[src/rtl/bch_correct_stage.sv]
// BCH(15,7) t=2 correction stage: aligns the received word with the Chien search result,
// applies the correction, flags uncorrectable words and extracts the 7-bit message.
// Optional statistics counters are built when BCH_STATS_EN is defined.
module bch_correct_stage #(
  parameter int unsigned LATENCY = 1,
  parameter int unsigned CNT_W   = 16
) (
  input  logic              clk,
  input  logic              rst,
  input  logic              in_valid,
  input  logic [14:0]       codeword_in,
  input  logic [3:0]        lambda1,
  input  logic [3:0]        lambda2,
  input  logic [14:0]       error_vector,
  input  logic              error_found,
  output logic              out_valid,
  output logic [14:0]       codeword_out,
  output logic [6:0]        data_out,
  output logic [1:0]        err_count,
  output logic              err_uncorr
`ifdef BCH_STATS_EN
  ,
  input  logic              clr_stats,
  output logic [CNT_W-1:0]  stat_words,
  output logic [CNT_W-1:0]  stat_corr,
  output logic [CNT_W-1:0]  stat_uncorr
`endif
);

  logic        dl_vld_q [LATENCY];
  logic [14:0] dl_cw_q  [LATENCY];
  logic [3:0]  dl_l1_q  [LATENCY];
  logic [3:0]  dl_l2_q  [LATENCY];

  logic        dly_vld;
  logic [14:0] dly_cw;
  logic [3:0]  dly_l1;
  logic [3:0]  dly_l2;
  logic [1:0]  deg;
  logic [3:0]  roots;
  logic        uncorr;
  logic [14:0] cw_fix;
  logic [1:0]  cnt_fix;

  // Delay line matching the Chien stage latency; shifts every cycle, no backpressure.
  always_ff @(posedge clk or negedge rst) begin
    if (!rst) begin
      for (int i = 0; i < LATENCY; i++) begin
        dl_vld_q[i] <= 1'b0;
        dl_cw_q[i]  <= '0;
        dl_l1_q[i]  <= '0;
        dl_l2_q[i]  <= '0;
      end
    end else begin
      dl_vld_q[0] <= in_valid;
      dl_cw_q[0]  <= codeword_in;
      dl_l1_q[0]  <= lambda1;
      dl_l2_q[0]  <= lambda2;
      for (int i = 1; i < LATENCY; i++) begin
        dl_vld_q[i] <= dl_vld_q[i-1];
        dl_cw_q[i]  <= dl_cw_q[i-1];
        dl_l1_q[i]  <= dl_l1_q[i-1];
        dl_l2_q[i]  <= dl_l2_q[i-1];
      end
    end
  end

  assign dly_vld = dl_vld_q[LATENCY-1];
  assign dly_cw  = dl_cw_q[LATENCY-1];
  assign dly_l1  = dl_l1_q[LATENCY-1];
  assign dly_l2  = dl_l2_q[LATENCY-1];

  // Decide: locator degree must equal the number of Chien roots, and error_found must agree.
  always_comb begin
    roots = '0;
    for (int i = 0; i < 15; i++) begin
      roots = roots + {3'b000, error_vector[i]};
    end
    if (dly_l2 != 4'h0)      deg = 2'd2;
    else if (dly_l1 != 4'h0) deg = 2'd1;
    else                     deg = 2'd0;
    uncorr  = ({2'b00, deg} != roots) | (error_found != (roots != 4'h0));
    cw_fix  = uncorr ? dly_cw : (dly_cw ^ error_vector);
    cnt_fix = uncorr ? 2'd0 : roots[1:0];
  end

  // Output register; data fields hold their last value across bubbles.
  always_ff @(posedge clk or negedge rst) begin
    if (!rst) begin
      out_valid    <= 1'b0;
      codeword_out <= '0;
      err_count    <= '0;
      err_uncorr   <= 1'b0;
    end else begin
      out_valid <= dly_vld;
      if (dly_vld) begin
        codeword_out <= cw_fix;
        err_count    <= cnt_fix;
        err_uncorr   <= uncorr;
      end
    end
  end

  assign data_out = codeword_out[14:8];

`ifdef BCH_STATS_EN
  // Saturating statistics, counted on each out_valid; a clear overrides a same-cycle increment.
  always_ff @(posedge clk or negedge rst) begin
    if (!rst) begin
      stat_words  <= '0;
      stat_corr   <= '0;
      stat_uncorr <= '0;
    end else if (clr_stats) begin
      stat_words  <= '0;
      stat_corr   <= '0;
      stat_uncorr <= '0;
    end else if (out_valid) begin
      if (stat_words != '1) stat_words <= stat_words + CNT_W'(1);
      if (err_count != 2'd0 && stat_corr != '1) stat_corr <= stat_corr + CNT_W'(1);
      if (err_uncorr && stat_uncorr != '1) stat_uncorr <= stat_uncorr + CNT_W'(1);
    end
  end
`endif

endmodule

[config.mk]
export PLATFORM = ihp-sg13g2
export DESIGN_NAME = bch_correct_stage
export DESIGN_NICKNAME = d
export VERILOG_FILES = /design/src/rtl/bch_correct_stage.sv
export SDC_FILE = /design/constraint.sdc
export NUM_CORES = 1
export LEC_CHECK = 0
export BUFFER_PORTS_ARGS = -buffer_cell sg13g2_buf_1
export CAP_MARGIN = 25
export CORE_MARGIN = 20
export CORE_UTILIZATION = 45
export DETAILED_ROUTE_END_ITERATION = 7
export PLACE_DENSITY_LB_ADDON = 0.12
export SYNTH_ARGS = -nofsm -noshare
export SYNTH_HDL_FRONTEND = slang
export SYNTH_SLANG_ARGS = --single-unit
[constraint.sdc]
create_clock -name clk -period 4 [get_ports clk]
set_input_delay 0.2 -clock clk [delete_from_list [all_inputs] [get_ports clk]]
set_output_delay 0.2 -clock clk [all_outputs]
set_load 0.02 [all_outputs]
# == Word level (Yosys, flattened, before mapping) ==
# Cells that the tools add are included.
# word_totals
register_bits,43
in_bits,42
out_inout_bits,26
wordCells,33
# classes
n_addsub,14
eq_ne,2
muxes,4
n_bitwise,2
n_reduce_logical,3
# ops
op,count
4-bit by 1-bit adder with 4-bit output,11
15-bit 2-to-1 mux,1
15-bit XOR,1
4-bit nonzero test,3
3-bit by 1-bit adder with 4-bit output,1
2-bit 2-to-1 mux,2
2-bit by 4-bit != test with 1-bit output,1
2-bit by 1-bit adder with 3-bit output,1
1-bit by 1-bit adder with 2-bit output,1
1-bit 2-to-1 mux,1
1-bit != test,1
1-bit OR,1

# == Longest topological paths before layout ==
# Gate-level depths: netlist of the first run.
# logic_depth
word_depth,18
ltp_mapped,14
ltp_nobuf,11

# == Worst setup path after synthesis of the first run ==
# OpenSTA, ideal clock, no wires.
# synth_timing
kind,input port to flip-flop
start,in error_vector[3]
end,reg codeword_out[11]
setup_ns,0.122
arrival_time_ns,1.992
required_time_ns,3.878
path_slack_ns,1.886
path_stages,14
n_path_buf,3
path_cell_list,buf_2 -> xnor2_1 -> xnor2_1 -> xnor2_1 -> xnor2_1 -> o21ai_1 -> a22oi_1 -> o21ai_1 -> nand4_1 -> nand3_1 -> buf_4 -> buf_8 -> nand4_1 -> nand4_1
# synth_via
elab_chain_len,16
word_cells_on_any_way,17
classes_between,add/sub: 12; eq/ne: 2; mux: 1; bitwise: 1; reduce/logical: 1
# synth_lines
element,line_no,source
"start, declared",14,"input logic [14:0] error_vector,"
3-bit by 1-bit adder with 4-bit output *,77,"roots = roots + {3'b000, error_vector[i]};"
4-bit by 1-bit adder with 4-bit output * (11 in series),77,
4-bit nonzero test,82,"uncorr = ({2'b00, deg} != roots) | (error_found != (roots != 4'h0));"
1-bit != test,82,
1-bit OR *,82,
15-bit 2-to-1 mux *,83,cw_fix = uncorr ? dly_cw : (dly_cw ^ error_vector);
"end signal, assigned",97,codeword_out <= cw_fix;
"end, declared",17,"output logic [14:0] codeword_out,"
# Every way passes the cells marked *; elsewhere a longest branch is shown, timed or not.
# A chain may end at the register's enable or synchronous reset.

# == Worst setup path in the final report of the first run ==
# layout_timing
start,in error_vector[9]
end,reg codeword_out[1]
# layout_via
elab_chain_len,10
word_cells_on_any_way,11
classes_between,add/sub: 6; eq/ne: 2; mux: 1; bitwise: 1; reduce/logical: 1
# layout_lines
element,line_no
4-bit by 1-bit adder with 4-bit output * (6 in series),77
4-bit nonzero test,82
1-bit != test,82
1-bit OR *,82
15-bit 2-to-1 mux *,83
# Marks and branches as above.

==> reports/results.tsv, run 1 <==
stage	metric	value	unit
outcome	outcome	finished clean	
sta	drv_fanout	0	
floorplanning	n_tap_cell	0	
critical_path	r2r-start	dl_l2_q[0]	
clocking	cts_setup_buffers	0	
power	p_int	0.000773	W
critical_path	arrival	2.71	ns
synth	synth_seq_cells	43	
critical_path	critPathCaptureType	flip-flop	
global_routing	grt_overflow	0	
hold_path	hold_class	in2reg	
finish	utilization	0.539	
finish	finalNonFillerCells	351	
sta	timing.setup.tns	0	ns
finish	diodes	0	
power	power.share.clock	0.181	
global_routing	grt_pass1_wl	13200	um
finish	drive_above_1_share	0.0427	
clocking	clock-sinks	43	
clocking	numCtsBuffers	9	
placement	place_area	4900	um^2
sta	period_share	0.653	
sta	rsz0062_at_grt	no	
critical_path	worstPathRequired	4.10	ns
critical_path	path_buf_inv	5	
placement	place_hpwl	6970	um
finish	fillers	545	
critical_path	crit_slowest_cell	xnor2_1	
clocking	cts-root-buf	buf_4	
clocking	cts_tree	built	
clocking	clk_pin_slew	0.04	ns
finish	layout_commonest_cell	buf_1	
routing	viasPerCell	5.80	
floorplanning	io_pins	68	
sta	worst_pin_slew	0.230	ns
critical_path	r2r_cells	12	
global_routing	antenna_found_initial	0	
finish	areaGrowthSynthToFinish	12.4	%
critical_path	cp.depth	16	
sta	holdWs	0.0452	ns
synth	mappedNetlistArea	4500	um^2
global_routing	grt_pass1_vias	2074	
floorplanning	die_area	19600	um^2
synth	ys_types	32	
synth	netlist_instances	267	
placement	numPortBuffers	67	
sta	slew_violations	0	
flow_run	maxCapViolCount	0	
clocking	clock_latency	0.23	ns
routing	wirelength	8490	um
finish	final_area	5060	um^2
power	vdd_ir_drop_max	4440	uV
synth	avgSynthCellArea	16.9	um^2
critical_path	worst_path_most_repeated_cell	buf_1	
floorplanning	start_util	0.479	
critical_path	worstSetupPathType	in2reg	
critical_path	critical-path-top-delay-family	buffers and inverters	
power	leakagePower	289	nW
critical_path	r2r_setup_slack	1.94	ns
sta	finalSetupViolations	0	
critical_path	endpoint	codeword_out[1]	
floorplanning	rows	25	
routing	vias	2037	
synth	syn-num-nets	309	
clocking	clk_path_buf_depth	2	
sta	period_needed	2.61	ns
sta	hold_viol	0	
routing	drc	0	
clocking	htree_levels	3	
finish	final_cell_mix	96 x buf_1, 43 x dfrbpq_1, 37 x nand4_1	
routing	ant_nets	0	
placement	gp_congestion	0.516	
routing	avgRoutedWirePerCell	24.2	um
critical_path	cp-startpoint	error_vector[9]	
power	power_frac_comb	0.203	
synth	yosysSeqAreaShare	0.468	
power	seq_power_share	0.617	
floorplanning	coreArea	9390	um^2
critical_path	path_cells	buf_1 > xnor2_1 > xnor2_1 > xnor2_1 > buf_1 > xnor2_1 > o21ai_1 > a22oi_1 > o21ai_1 > nand4_1 > nand3_1 > buf_1 > buf_1 > buf_1 > nand3b_1 > nand4_1	
clocking	cts_resized	0	
critical_path	max_stage_delay	0.21	ns
synth	yosysWarningCount	1	
critical_path	r2r-end	codeword_out[1]	
power	power.switching	0.000226	W
finish	nets	390	
clocking	holdBufCountCts	0	
routing	first_pass_iters	4	
floorplanning	die_w	140	um
sta	skew	0.00320	ns
power	switching_share	0.227	
global_routing	grtUsageTotal	0.0609	
placement	placed_cells_incl_taps	337	
floorplanning	die_y	140	um
critical_path	cp_max_fo	8	
global_routing	grt_max_degree	9	
critical_path	startpoint_type	input port	
sta	clock.fmax	383	MHz
sta	relSlewSlack	0.908	
routing	dr.first_iter.drc_count	76	
power	p_per_area	198	nW/um^2
==> worst min-delay path by stage <==
stage                       end             from  cells past startpoint
finish               dl_cw_q[6]   codeword_in[6]                      1
global route         dl_cw_q[6]   codeword_in[6]                      1
CTS                  dl_cw_q[6]   codeword_in[6]                      1
detailed placement     dl_vld_q         in_valid                      1
global placement    dl_cw_q[14]  codeword_in[14]                      1
floorplan             out_valid         dl_vld_q                      0
==> power groups by stage <==
stage / combinational (W) / sequential (W) / clock, W
2_1_floorplan: 0.000140 / 0.000633 / 0
3_3_place_gp: 0.000200 / 0.000623 / 0
3_5_place_dp: 0.000204 / 0.000623 / 0
4_1_cts: 0.000204 / 0.000617 / 0.000188
5_1_grt: 0.000224 / 0.000619 / 0.000202
6_report: 0.000202 / 0.000616 / 0.000181
==> state kept, by name, summed over array words and instances (netlist names) <==
name	flops
codeword_out	15
dl_cw_q	15
dl_l1_q	4
dl_l2_q	4
err_count	2
dl_vld_q	1
err_uncorr	1
out_valid	1
==> through the flow <==
| stage | worst slack (ns) | total power, W |
|---|---|---|
| 6_report | 1.39 | 0.00100 |
| 5_1_grt | 1.12 | 0.00104 |
| 4_1_cts | 1.36 | 0.00101 |
| 3_5_place_dp | 1.13 | 0.000827 |
| 3_3_place_gp | 1.25 | 0.000823 |
| 2_1_floorplan | 1.89 | 0.000773 |
==> Yosys cell counts <==
cell	number	area share
dfrbpq_1	43	0.47
nand4_1	37	0.090
nand3b_1	28	0.079
inv_1	20	0.024
nand2b_1	17	0.034
xnor2_1	15	0.048
o21ai_1	13	0.026
buf_1	10	0.016
a21oi_1	8	0.016
buf_2	8	0.016
and2_1	7	0.014
nand2_1	7	0.011
nor3_1	6	0.012
nor4_1	6	0.015
nand3_1	5	0.010
buf_4	4	0.013
buf_8	4	0.021
nor2_1	4	0.0065
or3_1	4	0.011
a21o_1	3	0.0085
a221oi_1	3	0.0097
and3_1	2	0.0056
and4_1	2	0.0065
nor4_2	2	0.0097
xor2_1	2	0.0065
a21oi_2	1	0.0032
a22oi_1	1	0.0024
mux2_1	1	0.0040
nand2b_2	1	0.0032
or2_2	1	0.0024
or3_2	1	0.0032
or4_1	1	0.0032
==> cell type report <==
class	instances	area (um^2)	share of cell area
Timing Repair Buffer	96	697	0.138
Inverter	20	109	0.0215
Clock buffer	9	131	0.0258
Clock inverter	5	27.2	0.00538
Multi-Input combinational cell	178	1990	0.393
Sequential cell	43	2110	0.417
==> cell families (layout without fill, tap and decap cells) <==
logic type / Yosys count / count (layout) / synth area share
compound gates: 29 / 29 / 0.0661
simple gates: 131 / 131 / 0.317
flops: 43 / 43 / 0.468
buf+inv: 46 / 130 / 0.0903
xor+xnor: 17 / 17 / 0.0548
mux: 1 / 1 / 0.00403
==> worst register-to-register path: cells and delay by family (launching register included) <==
kind | cells | stage delay [ns]
simple gates | 8 | 1.13
buf+inv | 3 | 0.52
flops | 1 | 0.17
compound gates | 1 | 0.12
==> layer usage <==
metal   global-route usage  wire length (um)
Metal5                   0                 0
Metal4                   0                58
Metal3              0.0974              3790
Metal2               0.153              4640
Power figures use the tool's default switching activity.
==> inputs of run 2 (changes only) <==
--- a/config.mk
+++ b/config.mk
@@ -5,6 +5,7 @@
 export SDC_FILE = /design/constraint.sdc
 export NUM_CORES = 1
 export LEC_CHECK = 0
+export ABC_AREA = 1
 export BUFFER_PORTS_ARGS = -buffer_cell sg13g2_buf_1
 export CAP_MARGIN = 25
 export CORE_MARGIN = 20
==> constraint.sdc (replaced) <==
create_clock -name clk -period 2.15 [get_ports clk]
set_input_delay 0.1075 -clock clk [delete_from_list [all_inputs] [get_ports clk]]
set_output_delay 0.1075 -clock clk [all_outputs]
set_load 0.02 [all_outputs]
==> reports/results.tsv, run 2 <==
stage	metric	value	unit
floorplanning	die_y	135	um
synth	synth_ff_type	dfrbpq_1	
power	p_int	0.00145	W
placement	place_area	4660	um^2
critical_path	critPathCaptureType	flip-flop	
global_routing	grt_max_degree	9	
finish	drive_above_1_share	0.173	
clocking	clock_latency	0.23	ns
routing	drc	0	
power	power.switching	0.000393	W
clocking	clk_path_buf_depth	2	
routing	first_pass_iters	4	
sta	rsz0062_at_grt	yes	
routing	metal4_length	96	um
global_routing	grt_pass1_vias	1999	
finish	areaGrowthSynthToFinish	32.1	%
critical_path	max_stage_delay	0.17	ns
power	switching_share	0.214	
placement	gp_congestion	0.518	
critical_path	crit_slowest_cell	buf_1	
synth	yosysSeqAreaShare	0.518	
clocking	cts_tree	built	
placement	numPortBuffers	67	
floorplanning	die_area	18200	um^2
synth	synth_top_area_frac	0.518	
power	power.share.clock	0.186	
critical_path	arrival	2.10	ns
sta	period_needed	1.99	ns
sta	hold_viol	0	
routing	vias	1916	
power	p_per_area	343	nW/um^2
critical_path	worst_path_most_repeated_cell	nand2_2	
global_routing	grt_pass1_wl	12300	um
finish	nets	431	
finish	top_regs	codeword_out (15), dl_cw_q (15)	
critical_path	startpoint_type	input port	
finish	diodes	0	
sta	slew_violations	0	
floorplanning	coreArea	8580	um^2
global_routing	grtUsageTotal	0.0622	
clocking	numCtsBuffers	9	
sta	skew	0.00713	ns
synth	yosysWarningCount	1	
synth	synth.most_common_cell	nand2_1	
sta	relSlewSlack	0.902	
routing	wirelength	7780	um
floorplanning	die_w	135	um
sta	clock.fmax	503	MHz
finish	layout_commonest_cell	buf_1	
flow_run	maxCapViolCount	0	
critical_path	worstSetupPathType	in2reg	
outcome	outcome	finished clean	
synth	avgSynthCellArea	15.3	um^2
synth	syn-num-nets	308	
sta	period_share	0.924	
synth	synth_top_area_cell	dfrbpq_1	
global_routing	grt_overflow	0	
power	leakagePower	234	nW
floorplanning	rows	24	
critical_path	path_buf_inv	3	
synth	synth_common_cells	63 x nand2_1, 43 x dfrbpq_1, 41 x nand3_1, 35 x inv_1, 33 x nand2_2	
hold_path	hold_class	in2reg	
routing	avgRoutedWirePerCell	19.9	um
clocking	htree_levels	3	
floorplanning	n_tap_cell	0	
clocking	clk_pin_slew	0.05	ns
sta	drv_fanout	0	
power	vdd_ir_drop_max	3180	uV
finish	final_area	5370	um^2
power	power_frac_comb	0.196	
routing	ant_nets	0	
routing	dr.first_iter.drc_count	84	
sta	fin_ws	0.163	ns
critical_path	worstPathRequired	2.26	ns
synth	netlist_instances	266	
floorplanning	start_util	0.474	
routing	dr_wl_metal3	3230	um
synth	ys_types	23	
clocking	cts-root-buf	buf_4	
routing	viasPerCell	4.89	
synth	mappedNetlistArea	4060	um^2
placement	place_ws	-0.105	ns
routing	wl_metal2	4460	um
critical_path	critical-path-top-delay-family	simple AND/OR/NAND/NOR gates	
synth	synth.area.top_cells	dfrbpq_1 52%, nand2_1 11%, nand3_1 9.2%, nand2_2 8.8%, inv_1 4.7%	
sta	worst_pin_slew	0.245	ns
global_routing	antenna_found_initial	0	
sta	finalSetupViolations	0	
clocking	clock-sinks	43	
finish	final_cell_mix	88 x buf_1, 57 x nand2_1, 43 x dfrbpq_1	
power	seq_power_share	0.618	
placement	place_hpwl	5910	um
critical_path	cp_max_fo	5	
synth	synth_seq_cells	43	
floorplanning	io_pins	68	
## run 2: changes by cell type in the layout (fill, tap and decap cells not counted), moves of 24 or more
cell | previous run | this run
nand2_1 | 7 | 57
nand2_2 | 0 | 39
nand4_1 | 37 | 0
nand3_1 | 5 | 41
nand3b_1 | 28 | 0
dlygate4sd3_1 | 0 | 24
## run 2: per-stage QoR
step           hold WS, ns   util  TNS [ns]  std cells  power [W]
4_1_cts              0.135  0.607         0        391    0.00183
6_report             0.146  0.626         0        392    0.00184
3_5_place_dp         0.191  0.543     -1.41        353    0.00146
2_1_floorplan        0.140      -         0        266    0.00136
5_1_grt              0.156  0.626    -0.332        392    0.00193
3_3_place_gp         0.192  0.543    -0.791        353    0.00145
## run 2: per-layer routing
layer,global-route usage,vias up,part of all wire
Metal1,-,1104,-
Metal2,0.166,795,0.57
Metal3,0.0925,17,0.42
Metal4,0,0,0.012
Metal5,0,-,0
## run 2: worst paths after layout
| kind | start | end | slack, ns | cells past startpoint |
|---|---|---|---|---|
| worst max-delay path | error_vector[0] | codeword_out[8] | 0.16 | 28 |
| worst min-delay path | error_vector[12] | codeword_out[12] | 0.15 | 5 |
| worst max register to register | dl_l2_q[0] | codeword_out[8] | 0.74 | 14 |
| worst min register to register | err_count[0] | err_count[0] | 0.29 | 2 |
| max in group asynchronous | rst | codeword_out[13] | 1.44 | 3 |
| min in group asynchronous | rst | codeword_out[5] | 0.20 | 1 |
## run 2: timing repair
action,CTS,global route
endpoints found under the setup margin,0,16
hold buffers,24,0
hold endpoints to repair,24,0
gates resized for setup,0,22
setup buffers,0,1
## run 2: worst reg2reg max path: stages (launching register included)
cell      delay [ns]
dfrbpq_1        0.17
nor4_1          0.24
inv_1           0.09
nor2_1          0.06
inv_1           0.05
nand3_1         0.06
nand2_2         0.05
nor2_2          0.05
nand2_2         0.05
nor2b_2         0.10
buf_1           0.17
nand2_2         0.07
nand2_2         0.03
nand3_1         0.06
nand2_1         0.04
## run 2: final cells by class
type                    count  area, um^2
repair buffers            125        1310
fillers                   465        3210
clock buffers               9         131
clock inverters             5        27.2
inverters                  37         205
multi-input cells         173        1590
flip-flops and latches     43        2110
## run 2: power by group through the flow
stage / Clock (W) / Sequential, W / Combinational, W
3_3_place_gp: 0 / 0.00115 / 0.000305
3_5_place_dp: 0 / 0.00115 / 0.000310
6_report: 0.000343 / 0.00114 / 0.000360
5_1_grt: 0.000387 / 0.00114 / 0.000400
2_1_floorplan: 0 / 0.00117 / 0.000189
4_1_cts: 0.000360 / 0.00114 / 0.000337
## run 2: cells by family after synthesis
family / Yosys count / synth area share
compound gates: 11 / 0.0286
flops: 43 / 0.518
simple gates: 155 / 0.333
xor+xnor: 7 / 0.0250
buf+inv: 50 / 0.0955
==> inputs of run 3 (changes only) <==
--- a/config.mk
+++ b/config.mk
@@ -10,6 +10,7 @@
 export CAP_MARGIN = 25
 export CORE_MARGIN = 20
 export CORE_UTILIZATION = 45
+export CTS_BUF_LIST = sg13g2_buf_8
 export DETAILED_ROUTE_END_ITERATION = 7
 export PLACE_DENSITY_LB_ADDON = 0.12
 export SYNTH_ARGS = -nofsm -noshare
==> reports/results.tsv, run 3 (same netlist as run 2, synthesis figures left out) <==
stage	metric	value	unit
outcome	outcome	finished clean	
finish	top_regs	codeword_out (15), dl_cw_q (15)	
finish	layout_commonest_cell	buf_1	
finish	finalNonFillerCells	384	
floorplanning	die_area	18200	um^2
placement	place_ws	-0.105	ns
clocking	clock_latency	0.17	ns
global_routing	grt_max_degree	9	
routing	dr.first_iter.drc_count	77	
critical_path	arrival	2.11	ns
sta	period_needed	2.05	ns
sta	hold_viol	0	
placement	gp_congestion	0.518	
floorplanning	io_pins	68	
finish	drive_above_1_share	0.185	
sta	fin_ws	0.0958	ns
critical_path	worstPathRequired	2.20	ns
routing	first_pass_iters	4	
clocking	numCtsBuffers	9	
finish	final_cell_mix	88 x buf_1, 54 x nand2_1, 43 x dfrbpq_1	
power	switching_share	0.208	
global_routing	antenna_found_initial	0	
sta	worst_pin_slew	0.274	ns
routing	vias	1892	
sta	rsz0062_at_grt	yes	
finish	utilization	0.622	
critical_path	critPathCaptureType	flip-flop	
power	leakagePower	238	nW
hold_path	hold_class	in2reg	
power	seq_power_share	0.565	
placement	numPortBuffers	67	
sta	finalSetupViolations	0	
clocking	cts-root-buf	buf_8	
clocking	htree_levels	3	
sta	skew	0.00434	ns
global_routing	grtUsageTotal	0.0601	
sta	holdWs	0.0147	ns
power	p_int	0.00160	W
floorplanning	n_tap_cell	0	
sta	slew_violations	0	
sta	relSlewSlack	0.891	
clocking	clock-sinks	43	
finish	nets	423	
routing	avgRoutedWirePerCell	19.7	um
clocking	cts_tree	built	
routing	ant_nets	0	
finish	areaGrowthSynthToFinish	31.3	%
global_routing	grt_pass1_vias	1923	
power	power.share.clock	0.260	
floorplanning	start_util	0.474	
critical_path	worstSetupPathType	in2reg	
placement	placed_cells_incl_taps	353	
finish	diodes	0	
clocking	clk_path_buf_depth	2	
floorplanning	rows	24	
sta	clock.fmax	487	MHz
critical_path	cp_max_fo	7	
power	power_frac_comb	0.175	
routing	drc	0	
flow_run	maxCapViolCount	0	
sta	drv_fanout	0	
routing	wirelength	7580	um
power	p_per_area	378	nW/um^2
power	power.switching	0.000421	W
floorplanning	die_y	135	um
clocking	clk_pin_slew	0.03	ns
power	vdd_ir_drop_max	5360	uV
sta	timing.setup.tns	0	ns
placement	place_hpwl	5910	um
global_routing	grt_pass1_wl	11800	um
floorplanning	die_w	135	um
critical_path	startpoint_type	input port	
sta	period_share	0.955	
floorplanning	coreArea	8580	um^2
global_routing	grt_overflow	0	
routing	viasPerCell	4.93	
run 3: cell count changes in the layout (fill, tap and decap cells not counted), sizes merged:
cell | before | now
dlygate4sd3 | 24 | 16
run 3: area by class of cell:
type | count | area (um^2)
repair buffers | 117 | 1180
inverters | 37 | 205
flip-flops and latches | 43 | 2110
clock buffers | 9 | 212
clock inverters | 5 | 27.2
fillers | 461 | 3240
multi-input cells | 173 | 1600
run 3: stage by stage:
step	power (W)	instance area, um^2
4_1_cts	0.00199	4900
6_report	0.00202	5340
5_1_grt	0.00210	5340
2_1_floorplan	0.00136	4060
3_3_place_gp	0.00145	4660
3_5_place_dp	0.00146	4660
run 3: final timing paths:
check                                 from                to  slack, ns  depth (start not counted)
hold reg to reg               err_count[0]      err_count[0]       0.29                          2
min in group asynchronous              rst   codeword_out[5]       0.26                          1
hold / removal             codeword_in[14]       dl_cw_q[14]       0.01                          1
setup / recovery           error_vector[1]   codeword_out[2]        0.1                         28
max in group asynchronous              rst  codeword_out[13]       1.38                          3
setup reg to reg                dl_l2_q[0]   codeword_out[2]       0.75                         15
run 3: routing by layer:
layer / wire [um] / global-route usage / vias to the layer above
Metal3: 3190 / 0.0913 / 18
Metal1: - / - / 1088
Metal2: 4290 / 0.157 / 784
Metal5: 7 / 0 / -
Metal4: 97 / 0 / 2
run 3: power groups by stage:
| stage | Sequential (W) | Clock, W | Combinational (W) |
|---|---|---|---|
| final | 0.00114 | 0.000524 | 0.000353 |
| after global routing | 0.00114 | 0.000569 | 0.000392 |
| after CTS | 0.00114 | 0.000539 | 0.000311 |
| after detailed placement | 0.00115 | 0 | 0.000310 |
| after global placement | 0.00115 | 0 | 0.000305 |
| after floorplan | 0.00117 | 0 | 0.000189 |
run 3: worst max-delay path, stage by stage:
cell and delay, ns:
buf_2 0.07, nand2_2 0.05, nand3_1 0.13, nand2_1 0.07, nand2_2 0.07, nand2_1 0.05
nand2b_1 0.08, nand2_1 0.06, nand2_2 0.07, nand2_1 0.04, nand2b_1 0.08, nand3_1 0.08
nand3_1 0.14, nand2_1 0.07, nand2_2 0.07, a21oi_2 0.10, nor2_1 0.06, nor2b_1 0.08
nand2_2 0.07, nor2_2 0.05, nand2_2 0.05, nor2b_2 0.10, buf_8 0.12, buf_2 0.08
nand2_2 0.05, nand2_2 0.03, nand3_1 0.06, nand2_1 0.05
run 3: repair_timing:
item / 4_1_cts / 5_1_grt
setup buffers: 0 / 1
resized for setup: 0 / 25
hold buffers: 0 / 16
hold endpoints to repair: 0 / 16
setup endpoints to repair: 0 / 17
